==> config.mk <==
export PLATFORM = asap7
export DESIGN_NAME = rob_commit_flat
export DESIGN_NICKNAME = d
export VERILOG_FILES = /design/src/rtl/rob_commit_if.sv /design/src/rtl/rob_commit.sv /design/src/flat_wrapper.sv
export SDC_FILE = /design/constraint.sdc
export NUM_CORES = 1
export LEC_CHECK = 0
export ABC_AREA = 0
export BUFFER_PORTS_ARGS = -buffer_cell BUFx2_ASAP7_75t_R
export CAP_MARGIN = 5
export CORE_ASPECT_RATIO = 0.8
export CORE_MARGIN = 3
export CORE_UTILIZATION = 63
export CORNER = BC
export DETAILED_ROUTE_END_ITERATION = 7
export MAX_ROUTING_LAYER = M5
export PLACE_DENSITY = 0.93
export SLEW_MARGIN = 20
export SYNTH_ARGS = -nofsm -noshare
export SYNTH_HDL_FRONTEND = slang
export SYNTH_SLANG_ARGS = --single-unit
==> constraint.sdc <==
# times in ps, capacitances in fF
create_clock -name clk -period 410 [get_ports clk]
set_input_delay 82 -clock clk [delete_from_list [all_inputs] [get_ports clk]]
set_output_delay 82 -clock clk [all_outputs]
set_load 2 [all_outputs]
==> src/rtl/rob_commit_if.sv <==
// rob_commit_if: handshake bundle between rename/execute and the ROB.
//   alloc_*    : rename presents areg, new ptag and previous ptag; ROB returns
//                alloc_ready and the tail index assigned (alloc_idx).
//   complete_* : execution reports completion (and exception) for a ROB index.
//   commit_*   : in-order retirement of the head entry.
//   free_*     : physical tag returned to the free-tag stack.
//   rb_*       : RAT rollback writes during a squash walk.
//   flush_done : one-cycle pulse at the end of a squash walk.
//   empty      : no valid entries.
// Modports: master = rename/execute side, slave = ROB.
interface rob_commit_if #(
  parameter int DEPTH  = 16,
  parameter int PTAG_W = 9,
  parameter int AREG_W = 5,
  parameter int IDX_W  = $clog2(DEPTH)
);
  logic              alloc_valid;
  logic              alloc_ready;
  logic [AREG_W-1:0] alloc_areg;
  logic [PTAG_W-1:0] alloc_ptag;
  logic [PTAG_W-1:0] alloc_old_ptag;
  logic [IDX_W-1:0]  alloc_idx;
  logic              complete_valid;
  logic [IDX_W-1:0]  complete_idx;
  logic              complete_exc;
  logic              commit_valid;
  logic [AREG_W-1:0] commit_areg;
  logic [PTAG_W-1:0] commit_ptag;
  logic              free_valid;
  logic [PTAG_W-1:0] free_ptag;
  logic              rb_valid;
  logic [AREG_W-1:0] rb_areg;
  logic [PTAG_W-1:0] rb_ptag;
  logic              flush_done;
  logic              empty;

  modport master (
    output alloc_valid, alloc_areg, alloc_ptag, alloc_old_ptag,
    output complete_valid, complete_idx, complete_exc,
    input  alloc_ready, alloc_idx, commit_valid, commit_areg, commit_ptag,
    input  free_valid, free_ptag, rb_valid, rb_areg, rb_ptag, flush_done, empty
  );

  modport slave (
    input  alloc_valid, alloc_areg, alloc_ptag, alloc_old_ptag,
    input  complete_valid, complete_idx, complete_exc,
    output alloc_ready, alloc_idx, commit_valid, commit_areg, commit_ptag,
    output free_valid, free_ptag, rb_valid, rb_areg, rb_ptag, flush_done, empty
  );
endinterface

==> src/rtl/rob_commit.sv <==
// rob_commit: in-order reorder buffer and commit stage.
// Ports:
//   clk   : clock
//   reset : synchronous, active-high reset
//   rob   : rob_commit_if.slave (alloc, completion, commit, free, rollback)
// Entries retire in program order, one per cycle, returning old_ptag to the
// free stack. An excepting head entry starts a youngest-first squash walk that
// restores the RAT (rb_*) and frees each squashed entry's new ptag.
//
// state | meaning
// RUN   | allocate, complete and commit normally
// WALK  | squash from tail-1 down to head, one entry per cycle
module rob_commit #(
  parameter int DEPTH  = 16,
  parameter int PTAG_W = 9,
  parameter int AREG_W = 5,
  parameter int IDX_W  = $clog2(DEPTH)
) (
  input  logic        clk,
  input  logic        reset,
  rob_commit_if.slave rob
);

  typedef enum logic {RUN, WALK} state_e;

  localparam logic [IDX_W:0]   PTR_ONE = 1;
  localparam logic [IDX_W-1:0] IDX_ONE = 1;

  state_e            state_q, state_d;
  logic [IDX_W:0]    head_q, head_d, tail_q, tail_d;
  logic [IDX_W-1:0]  walk_q, walk_d;
  logic [DEPTH-1:0]  valid_q, valid_d, done_q, done_d, exc_q, exc_d;
  logic [AREG_W-1:0] areg_q [DEPTH];
  logic [AREG_W-1:0] areg_d [DEPTH];
  logic [PTAG_W-1:0] ptag_q [DEPTH];
  logic [PTAG_W-1:0] ptag_d [DEPTH];
  logic [PTAG_W-1:0] old_q  [DEPTH];
  logic [PTAG_W-1:0] old_d  [DEPTH];

  logic [IDX_W-1:0]  head_idx, tail_idx;
  logic              full, head_ok, alloc_ok;

  assign head_idx = head_q[IDX_W-1:0];
  assign tail_idx = tail_q[IDX_W-1:0];
  assign full     = (head_idx == tail_idx) && (head_q[IDX_W] != tail_q[IDX_W]);
  assign head_ok  = valid_q[head_idx] && done_q[head_idx];

  always_comb begin
    state_d = state_q;
    head_d  = head_q;
    tail_d  = tail_q;
    walk_d  = walk_q;
    valid_d = valid_q;
    done_d  = done_q;
    exc_d   = exc_q;
    areg_d  = areg_q;
    ptag_d  = ptag_q;
    old_d   = old_q;
    alloc_ok = 1'b0;

    rob.alloc_ready  = 1'b0;
    rob.alloc_idx    = tail_idx;
    rob.commit_valid = 1'b0;
    rob.commit_areg  = '0;
    rob.commit_ptag  = '0;
    rob.free_valid   = 1'b0;
    rob.free_ptag    = '0;
    rob.rb_valid     = 1'b0;
    rob.rb_areg      = '0;
    rob.rb_ptag      = '0;
    rob.flush_done   = 1'b0;
    rob.empty        = (head_q == tail_q);

    case (state_q)
      RUN: begin
        // Ready depends on registered state only; the exception-detect cycle
        // also blocks allocation so the walk starts from a stable tail.
        alloc_ok        = !full && !(head_ok && exc_q[head_idx]);
        rob.alloc_ready = alloc_ok;

        if (rob.complete_valid && valid_q[rob.complete_idx]) begin
          done_d[rob.complete_idx] = 1'b1;
          exc_d[rob.complete_idx]  = rob.complete_exc;
        end

        // Commit is evaluated after completion so a retiring head is cleared.
        if (head_ok) begin
          if (exc_q[head_idx]) begin
            state_d = WALK;
            walk_d  = tail_idx - IDX_ONE;
          end else begin
            rob.commit_valid  = 1'b1;
            rob.commit_areg   = areg_q[head_idx];
            rob.commit_ptag   = ptag_q[head_idx];
            rob.free_valid    = 1'b1;
            rob.free_ptag     = old_q[head_idx];
            valid_d[head_idx] = 1'b0;
            done_d[head_idx]  = 1'b0;
            exc_d[head_idx]   = 1'b0;
            head_d            = head_q + PTR_ONE;
          end
        end

        if (rob.alloc_valid && alloc_ok) begin
          valid_d[tail_idx] = 1'b1;
          done_d[tail_idx]  = 1'b0;
          exc_d[tail_idx]   = 1'b0;
          areg_d[tail_idx]  = rob.alloc_areg;
          ptag_d[tail_idx]  = rob.alloc_ptag;
          old_d[tail_idx]   = rob.alloc_old_ptag;
          tail_d            = tail_q + PTR_ONE;
        end
      end

      WALK: begin
        rob.rb_valid    = 1'b1;
        rob.rb_areg     = areg_q[walk_q];
        rob.rb_ptag     = old_q[walk_q];
        rob.free_valid  = 1'b1;
        rob.free_ptag   = ptag_q[walk_q];
        valid_d[walk_q] = 1'b0;
        done_d[walk_q]  = 1'b0;
        exc_d[walk_q]   = 1'b0;
        if (walk_q == head_idx) begin
          rob.flush_done = 1'b1;
          tail_d         = head_q;
          state_d        = RUN;
        end else begin
          walk_d = walk_q - IDX_ONE;
        end
      end

      default: state_d = RUN;
    endcase
  end

  always_ff @(posedge clk) begin
    if (reset) begin
      state_q <= RUN;
      head_q  <= '0;
      tail_q  <= '0;
      walk_q  <= '0;
      valid_q <= '0;
      done_q  <= '0;
      exc_q   <= '0;
    end else begin
      state_q <= state_d;
      head_q  <= head_d;
      tail_q  <= tail_d;
      walk_q  <= walk_d;
      valid_q <= valid_d;
      done_q  <= done_d;
      exc_q   <= exc_d;
    end
  end

  // Payload is qualified by valid_q, so it needs no reset.
  always_ff @(posedge clk) begin
    areg_q <= areg_d;
    ptag_q <= ptag_d;
    old_q  <= old_d;
  end

endmodule

==> src/flat_wrapper.sv <==
// flat-port wrapper written by rule: the top's interface ports become plain ports
module rob_commit_flat 
#(
  parameter int DEPTH  = 16,
  parameter int PTAG_W = 9,
  parameter int AREG_W = 5,
  parameter int IDX_W  = $clog2(DEPTH)
)
  (clk, reset, rob_alloc_valid, rob_alloc_areg, rob_alloc_ptag, rob_alloc_old_ptag, rob_complete_valid, rob_complete_idx, rob_complete_exc, rob_alloc_ready, rob_alloc_idx, rob_commit_valid, rob_commit_areg, rob_commit_ptag, rob_free_valid, rob_free_ptag, rob_rb_valid, rob_rb_areg, rob_rb_ptag, rob_flush_done, rob_empty);
  rob_commit_if #(.DEPTH(DEPTH), .PTAG_W(PTAG_W), .AREG_W(AREG_W), .IDX_W(IDX_W)) rob_i ();
  input  logic clk;
  input  logic reset;
  input wire logic [$bits(rob_i.alloc_valid)-1:0] rob_alloc_valid;
  input wire logic [$bits(rob_i.alloc_areg)-1:0] rob_alloc_areg;
  input wire logic [$bits(rob_i.alloc_ptag)-1:0] rob_alloc_ptag;
  input wire logic [$bits(rob_i.alloc_old_ptag)-1:0] rob_alloc_old_ptag;
  input wire logic [$bits(rob_i.complete_valid)-1:0] rob_complete_valid;
  input wire logic [$bits(rob_i.complete_idx)-1:0] rob_complete_idx;
  input wire logic [$bits(rob_i.complete_exc)-1:0] rob_complete_exc;
  output wire logic [$bits(rob_i.alloc_ready)-1:0] rob_alloc_ready;
  output wire logic [$bits(rob_i.alloc_idx)-1:0] rob_alloc_idx;
  output wire logic [$bits(rob_i.commit_valid)-1:0] rob_commit_valid;
  output wire logic [$bits(rob_i.commit_areg)-1:0] rob_commit_areg;
  output wire logic [$bits(rob_i.commit_ptag)-1:0] rob_commit_ptag;
  output wire logic [$bits(rob_i.free_valid)-1:0] rob_free_valid;
  output wire logic [$bits(rob_i.free_ptag)-1:0] rob_free_ptag;
  output wire logic [$bits(rob_i.rb_valid)-1:0] rob_rb_valid;
  output wire logic [$bits(rob_i.rb_areg)-1:0] rob_rb_areg;
  output wire logic [$bits(rob_i.rb_ptag)-1:0] rob_rb_ptag;
  output wire logic [$bits(rob_i.flush_done)-1:0] rob_flush_done;
  output wire logic [$bits(rob_i.empty)-1:0] rob_empty;
  assign rob_i.alloc_valid = rob_alloc_valid;
  assign rob_i.alloc_areg = rob_alloc_areg;
  assign rob_i.alloc_ptag = rob_alloc_ptag;
  assign rob_i.alloc_old_ptag = rob_alloc_old_ptag;
  assign rob_i.complete_valid = rob_complete_valid;
  assign rob_i.complete_idx = rob_complete_idx;
  assign rob_i.complete_exc = rob_complete_exc;
  assign rob_alloc_ready = rob_i.alloc_ready;
  assign rob_alloc_idx = rob_i.alloc_idx;
  assign rob_commit_valid = rob_i.commit_valid;
  assign rob_commit_areg = rob_i.commit_areg;
  assign rob_commit_ptag = rob_i.commit_ptag;
  assign rob_free_valid = rob_i.free_valid;
  assign rob_free_ptag = rob_i.free_ptag;
  assign rob_rb_valid = rob_i.rb_valid;
  assign rob_rb_areg = rob_i.rb_areg;
  assign rob_rb_ptag = rob_i.rb_ptag;
  assign rob_flush_done = rob_i.flush_done;
  assign rob_empty = rob_i.empty;
  rob_commit #(.DEPTH(DEPTH), .PTAG_W(PTAG_W), .AREG_W(AREG_W), .IDX_W(IDX_W)) u_core (.clk(clk), .reset(reset), .rob(rob_i));
endmodule
==> asap7_excerpts/config.mk <==
# Some lines of asap7/config.mk
# The design's config.mk overrides what is set with ?=.
export DONT_USE_CELLS          = *x1p*_ASAP7* *xp*_ASAP7*
export DONT_USE_CELLS          += SDF* ICG*
export IO_PLACER_H             ?= M4
export IO_PLACER_V             ?= M5
export PLACE_DENSITY ?= 0.60
export MIN_ROUTING_LAYER       ?= M2
export MIN_CLK_ROUTING_LAYER   ?= M4
export MAX_ROUTING_LAYER       ?= M7
==> asap7_excerpts/tech.lef <==
# Some lines of asap7/lef/asap7_tech_1x_201209.lef
LAYER M1
  TYPE ROUTING ;
  DIRECTION VERTICAL ;
  PITCH 0.036 ;
  WIDTH 0.018 ;
END M1
LAYER M2
  TYPE ROUTING ;
  DIRECTION HORIZONTAL ;
  WIDTH 0.018 ;
  PITCH 0.045 0.036 ;
END M2
LAYER M3
  TYPE ROUTING ;
  DIRECTION VERTICAL ;
  PITCH 0.036 ;
  WIDTH 0.018 ;
END M3
LAYER M4
  TYPE ROUTING ;
  DIRECTION HORIZONTAL ;
  PITCH 0.048 ;
  WIDTH 0.024 ;
END M4
LAYER M5
  TYPE ROUTING ;
  DIRECTION VERTICAL ;
  PITCH 0.048 ;
  WIDTH 0.024 ;
END M5
LAYER M6
  TYPE ROUTING ;
  DIRECTION HORIZONTAL ;
  PITCH 0.064 ;
  WIDTH 0.032 ;
END M6
LAYER M7
  TYPE ROUTING ;
  DIRECTION VERTICAL ;
  PITCH 0.064 ;
  WIDTH 0.032 ;
  TYPE ROUTING ;
  DIRECTION VERTICAL ;
END M7
# Some lines of asap7/lef/asap7sc7p5t_28_R_1x_220121a.lef
SITE asap7sc7p5t
  CLASS CORE ;
  SIZE 0.054 BY 0.270 ;
END asap7sc7p5t
==> asap7_excerpts/setRC.tcl <==
# Some lines of asap7/setRC.tcl
# Resistance in kohm and capacitance in fF, per um of wire. Final timing uses extracted values instead.
set_layer_rc -layer M2 -resistance 4.62311E-02 -capacitance 1.84542E-01
set_layer_rc -layer M3 -resistance 3.63251E-02 -capacitance 1.53955E-01
set_layer_rc -layer M4 -resistance 2.03083E-02 -capacitance 1.89434E-01
set_layer_rc -layer M5 -resistance 1.93005E-02 -capacitance 1.71593E-01
set_layer_rc -layer M6 -resistance 1.18619E-02 -capacitance 1.76146E-01
set_layer_rc -layer M7 -resistance 1.25311E-02 -capacitance 1.47030E-01
set_wire_rc -signal -resistance 3.23151E-02 -capacitance 1.73323E-01
set_wire_rc -clock -resistance 5.13971E-02 -capacitance 1.44549E-01
==> asap7_excerpts/cells.lib <==
/* Excerpt of the cell library that the flow read, with its values unchanged. It holds, for a
   selection of cell families, the type with the most instances after synthesis. Some cells of the
   worst setup path after layout are included. Delay tables are given for some arcs of that path.
   Where several tables fit an arc's edges, the slowest sets its delay; tables that set no delay on
   this path are left out. All files have the units and conditions of the first. Everything else is
   left out. */
/* asap7/lib/NLDM/asap7sc7p5t_INVBUF_RVT_FF_nldm_220122.lib.gz */
library (asap7sc7p5t_INVBUF_RVT_FF_nldm_211120) {
  delay_model : table_lookup;
  capacitive_load_unit (1,ff);
  leakage_power_unit : "1pW";
  time_unit : "1ps";
  voltage_unit : "1V";
  input_threshold_pct_fall : 50;
  input_threshold_pct_rise : 50;
  nom_temperature : 0;
  nom_voltage : 0.77;
  output_threshold_pct_fall : 50;
  output_threshold_pct_rise : 50;
  slew_lower_threshold_pct_fall : 10;
  slew_lower_threshold_pct_rise : 10;
  slew_upper_threshold_pct_fall : 90;
  slew_upper_threshold_pct_rise : 90;
  operating_conditions (PVT_0P77V_0C) {
    process : 1;
    temperature : 0;
    voltage : 0.77;
  }
  lu_table_template (delay_template_7x7_x1) {
    variable_1 : input_net_transition;
    variable_2 : total_output_net_capacitance;
  }
  cell (BUFx6f_ASAP7_75t_R) {
    area : 0.1458;
    pin (Y) {
      direction : output;
      function : "A";
      timing () {
        related_pin : "A";
        timing_sense : positive_unate;
        timing_type : combinational;
        cell_fall (delay_template_7x7_x1) {
          index_1 ("5, 10, 20, 40, 80, 160, 320");
          index_2 ("2.88, 5.76, 11.52, 23.04, 46.08, 92.16, 184.32");
          values ( \
            "11.6621, 13.293, 16.0337, 20.8956, 30.1405, 48.369, 84.7359", \
            "13.3651, 14.9841, 17.745, 22.5971, 31.841, 50.0699, 86.4332", \
            "16.4406, 18.0847, 20.795, 25.6444, 34.9128, 53.1437, 89.5148", \
            "20.8547, 22.59, 25.426, 30.38, 39.6808, 57.9089, 94.2168", \
            "27.0463, 28.9333, 31.9833, 37.1106, 46.4456, 64.7215, 101.006", \
            "35.7222, 37.8226, 41.1084, 46.4533, 55.8543, 74.0139, 110.301", \
            "48.2373, 50.5824, 54.2681, 60.1279, 69.7688, 87.9994, 124.265" \
          );
        }
      }
    }
    pin (A) {
      direction : input;
      capacitance : 1.33316;
      rise_capacitance : 1.33316;
      fall_capacitance : 1.32962;
    }
  }
}
/* asap7/lib/NLDM/asap7sc7p5t_OA_RVT_FF_nldm_211120.lib.gz */
library (asap7sc7p5t_OA_RVT_FF_nldm_211120) {
  lu_table_template (delay_template_7x7_x1) {
    variable_1 : input_net_transition;
    variable_2 : total_output_net_capacitance;
  }
  cell (OA211x2_ASAP7_75t_R) {
    area : 0.11664;
    leakage_power () {
      value : 109.87;
    }
    pin (Y) {
      direction : output;
      function : "(A1 * B * C) + (A2 * B * C)";
      timing () {
        related_pin : "B";
        timing_sense : positive_unate;
        timing_type : combinational;
        when : "(A1 * A2 * C)";
        cell_fall (delay_template_7x7_x1) {
          index_1 ("5, 10, 20, 40, 80, 160, 320");
          index_2 ("1.44, 2.88, 5.76, 11.52, 23.04, 46.08, 92.16");
          values ( \
            "25.5709, 28.4498, 33.0229, 40.6906, 54.6497, 81.6411, 135.344", \
            "27.1545, 30.0301, 34.6137, 42.2793, 56.2518, 83.2508, 136.919", \
            "30.2822, 33.1619, 37.7473, 45.4664, 59.4371, 86.4662, 140.152", \
            "37.2423, 40.0897, 44.6696, 52.339, 66.1468, 93.1346, 146.809", \
            "48.6831, 51.7503, 56.5542, 64.3494, 78.3568, 105.297, 158.872", \
            "65.2794, 68.6959, 73.9071, 82.1731, 96.3258, 123.216, 176.919", \
            "90.0987, 93.9446, 99.7867, 108.586, 123.282, 150.49, 204.032" \
          );
        }
      }
    }
    pin (A1) {
      direction : input;
      capacitance : 0.541166;
      rise_capacitance : 0.536639;
      fall_capacitance : 0.541166;
    }
    pin (A2) {
      direction : input;
      capacitance : 0.570419;
      rise_capacitance : 0.570067;
      fall_capacitance : 0.570419;
    }
    pin (B) {
      direction : input;
      capacitance : 0.437017;
      rise_capacitance : 0.437017;
      fall_capacitance : 0.430291;
    }
    pin (C) {
      direction : input;
      capacitance : 0.447261;
      rise_capacitance : 0.447261;
      fall_capacitance : 0.439142;
    }
  }
}
/* asap7/lib/NLDM/asap7sc7p5t_SIMPLE_RVT_FF_nldm_211120.lib.gz */
library (asap7sc7p5t_SIMPLE_RVT_FF_nldm_250407) {
  cell (NAND2x1_ASAP7_75t_R) {
    area : 0.08748;
    cell_leakage_power : 73.0228;
    leakage_power () {
      value : 73.0228;
    }
    pin (Y) {
      direction : output;
      function : "(!A) + (!B)";
    }
    pin (A) {
      direction : input;
      capacitance : 1.07898;
      rise_capacitance : 1.07898;
      fall_capacitance : 1.04531;
    }
    pin (B) {
      direction : input;
      capacitance : 1.08055;
      rise_capacitance : 1.07894;
      fall_capacitance : 1.08055;
    }
  }
}
/* asap7/lib/NLDM/asap7sc7p5t_SEQ_RVT_FF_nldm_220123.lib */
library (asap7sc7p5t_SEQ_RVT_FF_nldm_220123) {
  lu_table_template (delay_template_7x7) {
    variable_1 : input_net_transition;
    variable_2 : total_output_net_capacitance;
  }
  cell (DFFHQNx1_ASAP7_75t_R) {
    area : 0.2916;
    leakage_power () {
      value : 150.698;
    }
    pin (QN) {
      direction : output;
      function : "IQN";
    }
    pin (CLK) {
      direction : input;
      capacitance : 0.52201;
      rise_capacitance : 0.517449;
      fall_capacitance : 0.52201;
    }
    pin (D) {
      direction : input;
      capacitance : 0.62135;
      rise_capacitance : 0.62135;
      fall_capacitance : 0.619256;
    }
    ff (IQN,IQNN) {
      clocked_on : "CLK";
      next_state : "!D";
    }
  }
  cell (DFFHQNx3_ASAP7_75t_R) {
    area : 0.32076;
    pin (QN) {
      direction : output;
      function : "IQN";
      timing () {
        related_pin : "CLK";
        timing_sense : non_unate;
        timing_type : rising_edge;
        cell_rise (delay_template_7x7) {
          index_1 ("5, 10, 20, 40, 80, 160, 320");
          index_2 ("1.44, 2.88, 5.76, 11.52, 23.04, 46.08, 92.16");
          values ( \
            "44.1348, 47.2418, 52.2854, 60.41, 73.3126, 95.5614, 136.996", \
            "45.6981, 48.812, 53.8605, 61.963, 74.8515, 97.1546, 138.587", \
            "48.297, 51.4006, 56.4425, 64.5615, 77.4797, 99.7151, 141.156", \
            "52.0633, 55.1694, 60.2132, 68.3348, 81.2497, 103.45, 144.925", \
            "56.9326, 60.0251, 65.0659, 73.1873, 86.1056, 108.361, 149.805", \
            "63.3255, 66.4293, 71.4684, 79.5811, 92.4987, 114.701, 156.457", \
            "71.0128, 74.1469, 79.179, 87.4277, 100.221, 122.43, 163.876" \
          );
        }
      }
    }
    pin (CLK) {
      direction : input;
      capacitance : 0.522174;
      rise_capacitance : 0.518012;
      fall_capacitance : 0.522174;
    }
    pin (D) {
      direction : input;
      capacitance : 0.621641;
      rise_capacitance : 0.621641;
      fall_capacitance : 0.619516;
    }
    ff (IQN,IQNN) {
      clocked_on : "CLK";
      next_state : "!D";
    }
  }
}
== Word level (Yosys, flattened, before mapping) ==
Cells that the tools add are included.
Operators by class
  add/sub/neg operators: 4
  multiply operators: 0
  divide/modulo/power cells: 0
  order comparisons: 12
  equality and inequality tests: 9
  shift operators: 0
  multiplexer cells: 91
  bitwise logic cells: 18
  reductions and logical operators: 17
Operator list (count)
  $bwmux W144: 2
  $mux W16: 16
  $bmux W9 S4: 4
  $mux W9: 15
  $and A16 B16 Y16: 8
  $pmux W16 S2: 3
  $bwmux W80: 1
  $mux W5: 11
  $not A16 Y16: 3
  $bmux W5 S4: 2
  $demux W9 S4: 1
  $or A16 B16 Y16: 2
  $demux W5 S4: 1
  $lt A4 B5 Y1 const B: 4
  $mux W1: 18
  $pmux W9 S2: 1
  $bmux W1 S4: 4
  $bwmux W16: 1
  $demux W1 S4: 4
  $ge A4 B1 Y1 const B: 4
  $ge A5 B5 Y1 const B: 3
  $not A4 Y5: 3
  $mux W4: 3
  $logic_and A1 B1 Y1: 11
  other kinds (15): 26
Word-level totals
  register bits after elaboration: 431
  latch bits: 0
  memory bits (writable): 0
  bits in read-only memories: 0
  bits of input ports: 32
  output and inout bits: 47
  logic and storage cells: 206
  memories kept: 0

== Longest topological paths before layout ==
  depth after elaboration: 14
  depth in mapped cells: 13
  gate-level depth less buffers: 8

== Worst setup path after synthesis ==
No wires, ideal clock.
  path kind: register to output
  start point: register u_core.head_q[1]
  end point: output port rob_commit_areg[0]
  arrival: 253.2 ps
  data required time: 328.0 ps
  setup slack: 74.8 ps
  stages on the path, launching flop included: 11
  path buffers: 6
  cells stage by stage: DFFHQNx1 > BUFx6f > BUFx2 > BUFx2 > BUFx2 > BUFx2 > BUFx2 > AO21x1 > AO21x1 > OA211x2 > OA21x2
On the way
  longest elaborated chain between the ends: 7
  elaborated cells on any way between the ends: 14
  classes of those cells: mux (12); bitwise (1); reduce/logical (1)
RTL lines
  start, declared: line rob_commit.sv:30  | logic [IDX_W:0] head_q, head_d, tail_q, tail_d;
  start signal, assigned: line rob_commit.sv:140  | head_q <= '0;
  start signal, assigned: line rob_commit.sv:148  | head_q <= head_d;
  $not A4 Y5 (not written as such): line rob_commit.sv:93  | rob.commit_areg = areg_q[head_idx];
  $bmux W5 S4: line rob_commit.sv:93
  $mux W5 (not written as such) (2 in a row): line rob_commit.sv:93
  $mux W5: line rob_commit.sv:88  | if (exc_q[head_idx]) begin
  $mux W5 *: line rob_commit.sv:87  | if (head_ok) begin
  $mux W5 *: line rob_commit.sv:74  | case (state_q)
  end, declared: line flat_wrapper.sv:23  | output wire logic [$bits(rob_i.commit_areg)-1:0] rob_commit_areg;
Mark *: on every way between the ends. The rest lies on a longest branch, timed or not. The select of a mux whose other input is x is not followed.

== Final worst setup path ==
  start point: register u_core.head_q[0]
  end point: output port rob_free_ptag[1]
On the way
  longest elaborated chain between the ends: 7
  elaborated cells on any way between the ends: 14
  classes of those cells: mux (12); bitwise (1); reduce/logical (1)
RTL lines
  $not A4 Y5 (not written as such): line rob_commit.sv:96  | rob.free_ptag = old_q[head_idx];
  $bmux W9 S4: line rob_commit.sv:96
  $mux W9 (not written as such) (2 in a row): line rob_commit.sv:96
  $mux W9: line rob_commit.sv:88
  $mux W9 *: line rob_commit.sv:87
  $pmux W9 S2 *: line rob_commit.sv:74
  end, declared: line flat_wrapper.sv:26  | output wire logic [$bits(rob_i.free_ptag)-1:0] rob_free_ptag;
Marked as above.

== Use of the excerpt's cells after synthesis ==
Cells by type
  NAND2x1: count 605, area of all instances 52.925 um^2
  DFFHQNx1: count 431, area of all instances 125.680 um^2
  OA211x2: count 413, area of all instances 48.172 um^2
  BUFx6f: count 6, area of all instances 0.875 um^2
  other types (35): count 1864, area of all instances 159.024 um^2
  total: count 3319, area of all instances 386.676 um^2

== Slew, load and delay along the final worst setup path ==
Loads are pin plus wire capacitance. Wire resistance can move a delay away from a plain table lookup.
Launch
  path kind: register to output
  launch clock arrival: 72.5 ps
Arc by arc
  DFFHQNx3: pins CLK to QN, edge in and out rise to rise, input wire delay 0.0 ps, input slew 16.0 ps, output load 6.61 fF, cell delay 56.5 ps
  INVx3: pins A to Y, edge in and out rise to fall, input wire delay 0.6 ps, input slew 29.1 ps, output load 12.16 fF, cell delay 18.7 ps
  BUFx16f: pins A to Y, edge in and out fall to fall, input wire delay 1.4 ps, input slew 27.9 ps, output load 75.31 fF, cell delay 22.2 ps
  OA211x2: pins B to Y, edge in and out fall to fall, input wire delay 37.4 ps, input slew 120.8 ps, output load 0.90 fF, cell delay 55.9 ps
  OR3x1: pins C to Y, edge in and out fall to fall, input wire delay 0.1 ps, input slew 12.9 ps, output load 0.51 fF, cell delay 20.4 ps
  OA211x2: pins C to Y, edge in and out fall to fall, input wire delay 0.0 ps, input slew 10.1 ps, output load 0.75 fF, cell delay 27.3 ps
  OA21x2: pins A1 to Y, edge in and out fall to fall, input wire delay 0.1 ps, input slew 10.1 ps, output load 1.48 fF, cell delay 18.1 ps
  AO21x2: pins A1 to Y, edge in and out fall to fall, input wire delay 0.3 ps, input slew 8.3 ps, output load 3.61 fF, cell delay 21.4 ps
  BUFx6f: pins A to Y, edge in and out fall to fall, input wire delay 1.3 ps, input slew 14.9 ps, output load 2.40 fF, cell delay 14.5 ps
End of the path
  arrival: 368.9 ps
  data required time: 328.0 ps
  setup slack: -40.9 ps

==> results.md <==
* Status: complete, but fails checks
* Failing checks: setup timing
* Tot Pwr at 4780 uW
* Clock Power Share at 23.8%
* Vias in the first global route at 27,400
* Register-to-register setup slack at 14 ps
* Net Count, Synth at 3,351
* WHS Endpoint: u_core.areg_q[20]
* Hold Vio Cnt, Final at 0
* DR vias/cell at 9.14
* Ports at 79
* CTS H-tree depth at 1
* Per-cell routed wire length at 3.13 microns
* Comb power frac at 25.9%
* CTS tree: built
* Worst R2R End: u_core.areg_q[29]
* Post-synthesis sequential area ratio at 32.5%
* Async set-reset flop share out of synthesis at 0%
* Initial Util at 63.9%
* Cells after Synth at 3,319
* CTS sink cnt at 431
* Clock Skew at 9.64 ps
* Worst-path fanout max at 95
* Power per cell area at 11,800 mW/mm^2
* Final setup vio count at 36
* Fin crit period at 451 ps
* First-pass GRT wire length at 15.5 mm
* ANT cells at 0
* RSZ-0062 raised after global routing: true
* Antenna Nets Post-Route at 0
* Achievable Freq at 2220 MHz
* Register share of total power at 50.3%
* Worst setup margin at -40.9 ps
* Fillers at 2,621
* Crit path from: u_core.head_q[0]
* Num CTS Buffers at 22
* Final Slew Violations at 0
* Net Sw Frac at 29.2%
* Yosys warning count at 1
* Drt first pass iters at 4
* Number of max-cap violations at 0
* DR iter-0 viols at 902
* Vias at 31,700
* GPL Wtd Cong at 0.683
* FF-to-FF Start: u_core.head_q[1]
* Fin Hold WS at 38.2 ps
* Syn Std Cell Area at 387 sq um
* Longest Clk Path Bufs at 3
* IO buf count at 78
* Final wirelength at 10.9 mm
* DP HPWL at 6.49 mm
* Rows at 81
* Internal power consumption at 3380 uW
* CP Class: reg -> out
* Hold path cells at 2
* Nets at 3,284
* CP endpoint kind: output port
* Max VDD drop at 5.44 mV
* Clk slew on worst S/H paths at 18 ps
* Clock latency on the worst-skew pair at 75 ps
* Crit start category: flop
* Final Cycle Share at 110%
* Primary FF master, synth: DFFHQNx1
* Pin count of the biggest net entering global routing at 96
* Die ar. at 949 sq um
* FF+latch count, synth at 431
* Min-Delay Path Class: in -> reg
* Mean Syn Cell Area at 0.117 sq um
* Clock Tree Root: BUFx8
* DR DRC count at 0
* Die Ht at 28.2 microns
* Max-slew headroom at 32.8%
* Area Overhead vs Synth at 4.54%
* Worst reg2reg path depth at 13
* Crit path required time at 328 ps
* WP data arrival at 369 ps
* Hold Startpoint: rob_alloc_areg[0]
* Remaining Overflow, GRT at 0
* Worst-Margin Slew at 215 ps
* Die Span X at 33.7 microns
* Yosys cell types at 39
* Core area at 605 sq um
* Leak Pwr at 0.301 uW
* Switching pwr at 1400 uW
* All-Layer GR Usage at 16.3%
* Layout cell share with drive strength beyond 1 at 33.6%
-- synth_stat cells, types with 2 or more instances --
cell / count / area share (%)
AND2x2: 62 / 1.4
AND3x1: 110 / 2.5
AND4x1: 10 / 0.26
AO21x1: 317 / 7.2
AO221x1: 3 / 0.11
AO32x1: 2 / 0.060
AOI211x1: 20 / 0.90
AOI21x1: 36 / 1.1
AOI22x1: 2 / 0.075
BUFx2: 280 / 5.3
BUFx3: 27 / 0.61
BUFx6f: 6 / 0.23
DFFHQNx1: 431 / 33
INVx1: 252 / 2.9
NAND2x1: 605 / 14
NAND3x1: 2 / 0.083
NAND3x2: 2 / 0.15
NOR2x1: 199 / 4.5
NOR3x1: 4 / 0.17
OA211x2: 413 / 12
OA21x2: 291 / 7.7
OA33x2: 2 / 0.075
OAI21x1: 13 / 0.39
OR2x2: 21 / 0.48
OR3x1: 168 / 3.8
OR4x1: 11 / 0.29
OR5x1: 5 / 0.15
XNOR2x2: 14 / 0.58
-- critical path: stages, from the launching register on --
cell      delay, ps
DFFHQNx3         56
INVx3            19
BUFx16f          22
OA211x2          56
OR3x1            20
OA211x2          27
OA21x2           18
AO21x2           21
BUFx6f           15
-- cell type report --
| cell class | count | area (sq um) | share of cell area, % |
|---|---|---|---|
| clock buffers | 31 | 7.98 | 1.97 |
| clock inverters | 7 | 0.860 | 0.213 |
| inverters | 254 | 11.2 | 2.78 |
| multi-input cells | 2319 | 226 | 56.0 |
| flip-flops and latches | 431 | 126 | 31.1 |
| well taps | 203 | 5.92 | 1.46 |
| repair buffers | 224 | 26.0 | 6.42 |
-- through the flow --
stage	utilization, %	worst slack [ps]	TNS, ps	area (sq um)	std cells
6_report	66.8	-40.9	-650	404	3469
5_1_grt	66.8	-35.6	-650	404	3469
4_1_cts	65.6	-10.7	-115	397	3435
3_5_place_dp	63.5	22.6	0	384	3376
3_3_place_gp	63.5	28.5	0	384	3376
2_1_floorplan	-	74.8	0	387	3319
-- sequential cells by signal, summed over array words and instances (netlist names) --
signal,flops
u_core.head_q,5
u_core.valid_q,16
u_core.areg_q,80
u_core.walk_q,4
u_core.old_q,144
u_core.state_q,1
u_core.exc_q,16
u_core.done_q,16
u_core.tail_q,5
u_core.ptag_q,144
-- power groups by stage --
stage | Combinational [uW] | Sequential (uW) | Clock [uW]
final | 1230 | 2400 | 1140
after global routing | 1280 | 2420 | 1160
after CTS | 1210 | 2400 | 1120
after detailed placement | 1200 | 2450 | 0
after global placement | 1170 | 2440 | 0
after floorplan | 1100 | 2420 | 0
-- layer usage --
| metal | GRT usage [%] | wire, microns |
|---|---|---|
| M2 | 27.1 | 3080 |
| M7 | - | 0 |
| M6 | - | 0 |
| M3 | 25.7 | 5130 |
| M5 | 2.40 | 365 |
| M4 | 5.60 | 2280 |
-- layout by cell type (no fill, tap or decap), drive strengths merged, types with 2 or more instances in the layout --
cell,instances
OR4,11
AOI21,36
AO21,317
NAND3,4
NOR2,199
AO221,3
AOI22,2
NAND2,605
NOR3,4
OA33,2
OR2,21
XNOR2,14
AND2,62
OA211,413
AND4,10
DFFHQN,431
AO32,2
INV,260
OR5,5
AND3,110
OAI21,13
BUF,255
OR3,168
AOI211,20
OA21,291
-- repair_timing --
action / in CTS / in global routing
gates resized for setup: 47 / 77
setup endpoints to repair: 35 / 38
setup buffers: 15 / 23
pin swaps: 8 / 36
hold buffers: 0 / 0
cloned: 6 / 11
-- how the worst max path moves through the flow --
stage,end,cells past startpoint
final,rob_free_ptag[1],8
after global routing,rob_free_ptag[2],8
after CTS,rob_free_ptag[2],10
after detailed placement,rob_free_ptag[1],8
after global placement,rob_free_ptag[2],8
after floorplan,rob_commit_areg[0],10
-- kinds of logic after synthesis --
| logic type | Yosys count | synth area share [%] |
|---|---|---|
| flip-flops | 431 | 32.5 |
| AND/OR/NAND/NOR | 1200 | 27.5 |
| AO/OA/AOI/OAI | 1104 | 30.3 |
| XOR/XNOR | 15 | 0.622 |
| buffers and inverters | 569 | 9.10 |
Power figures use the tool's default switching activity.
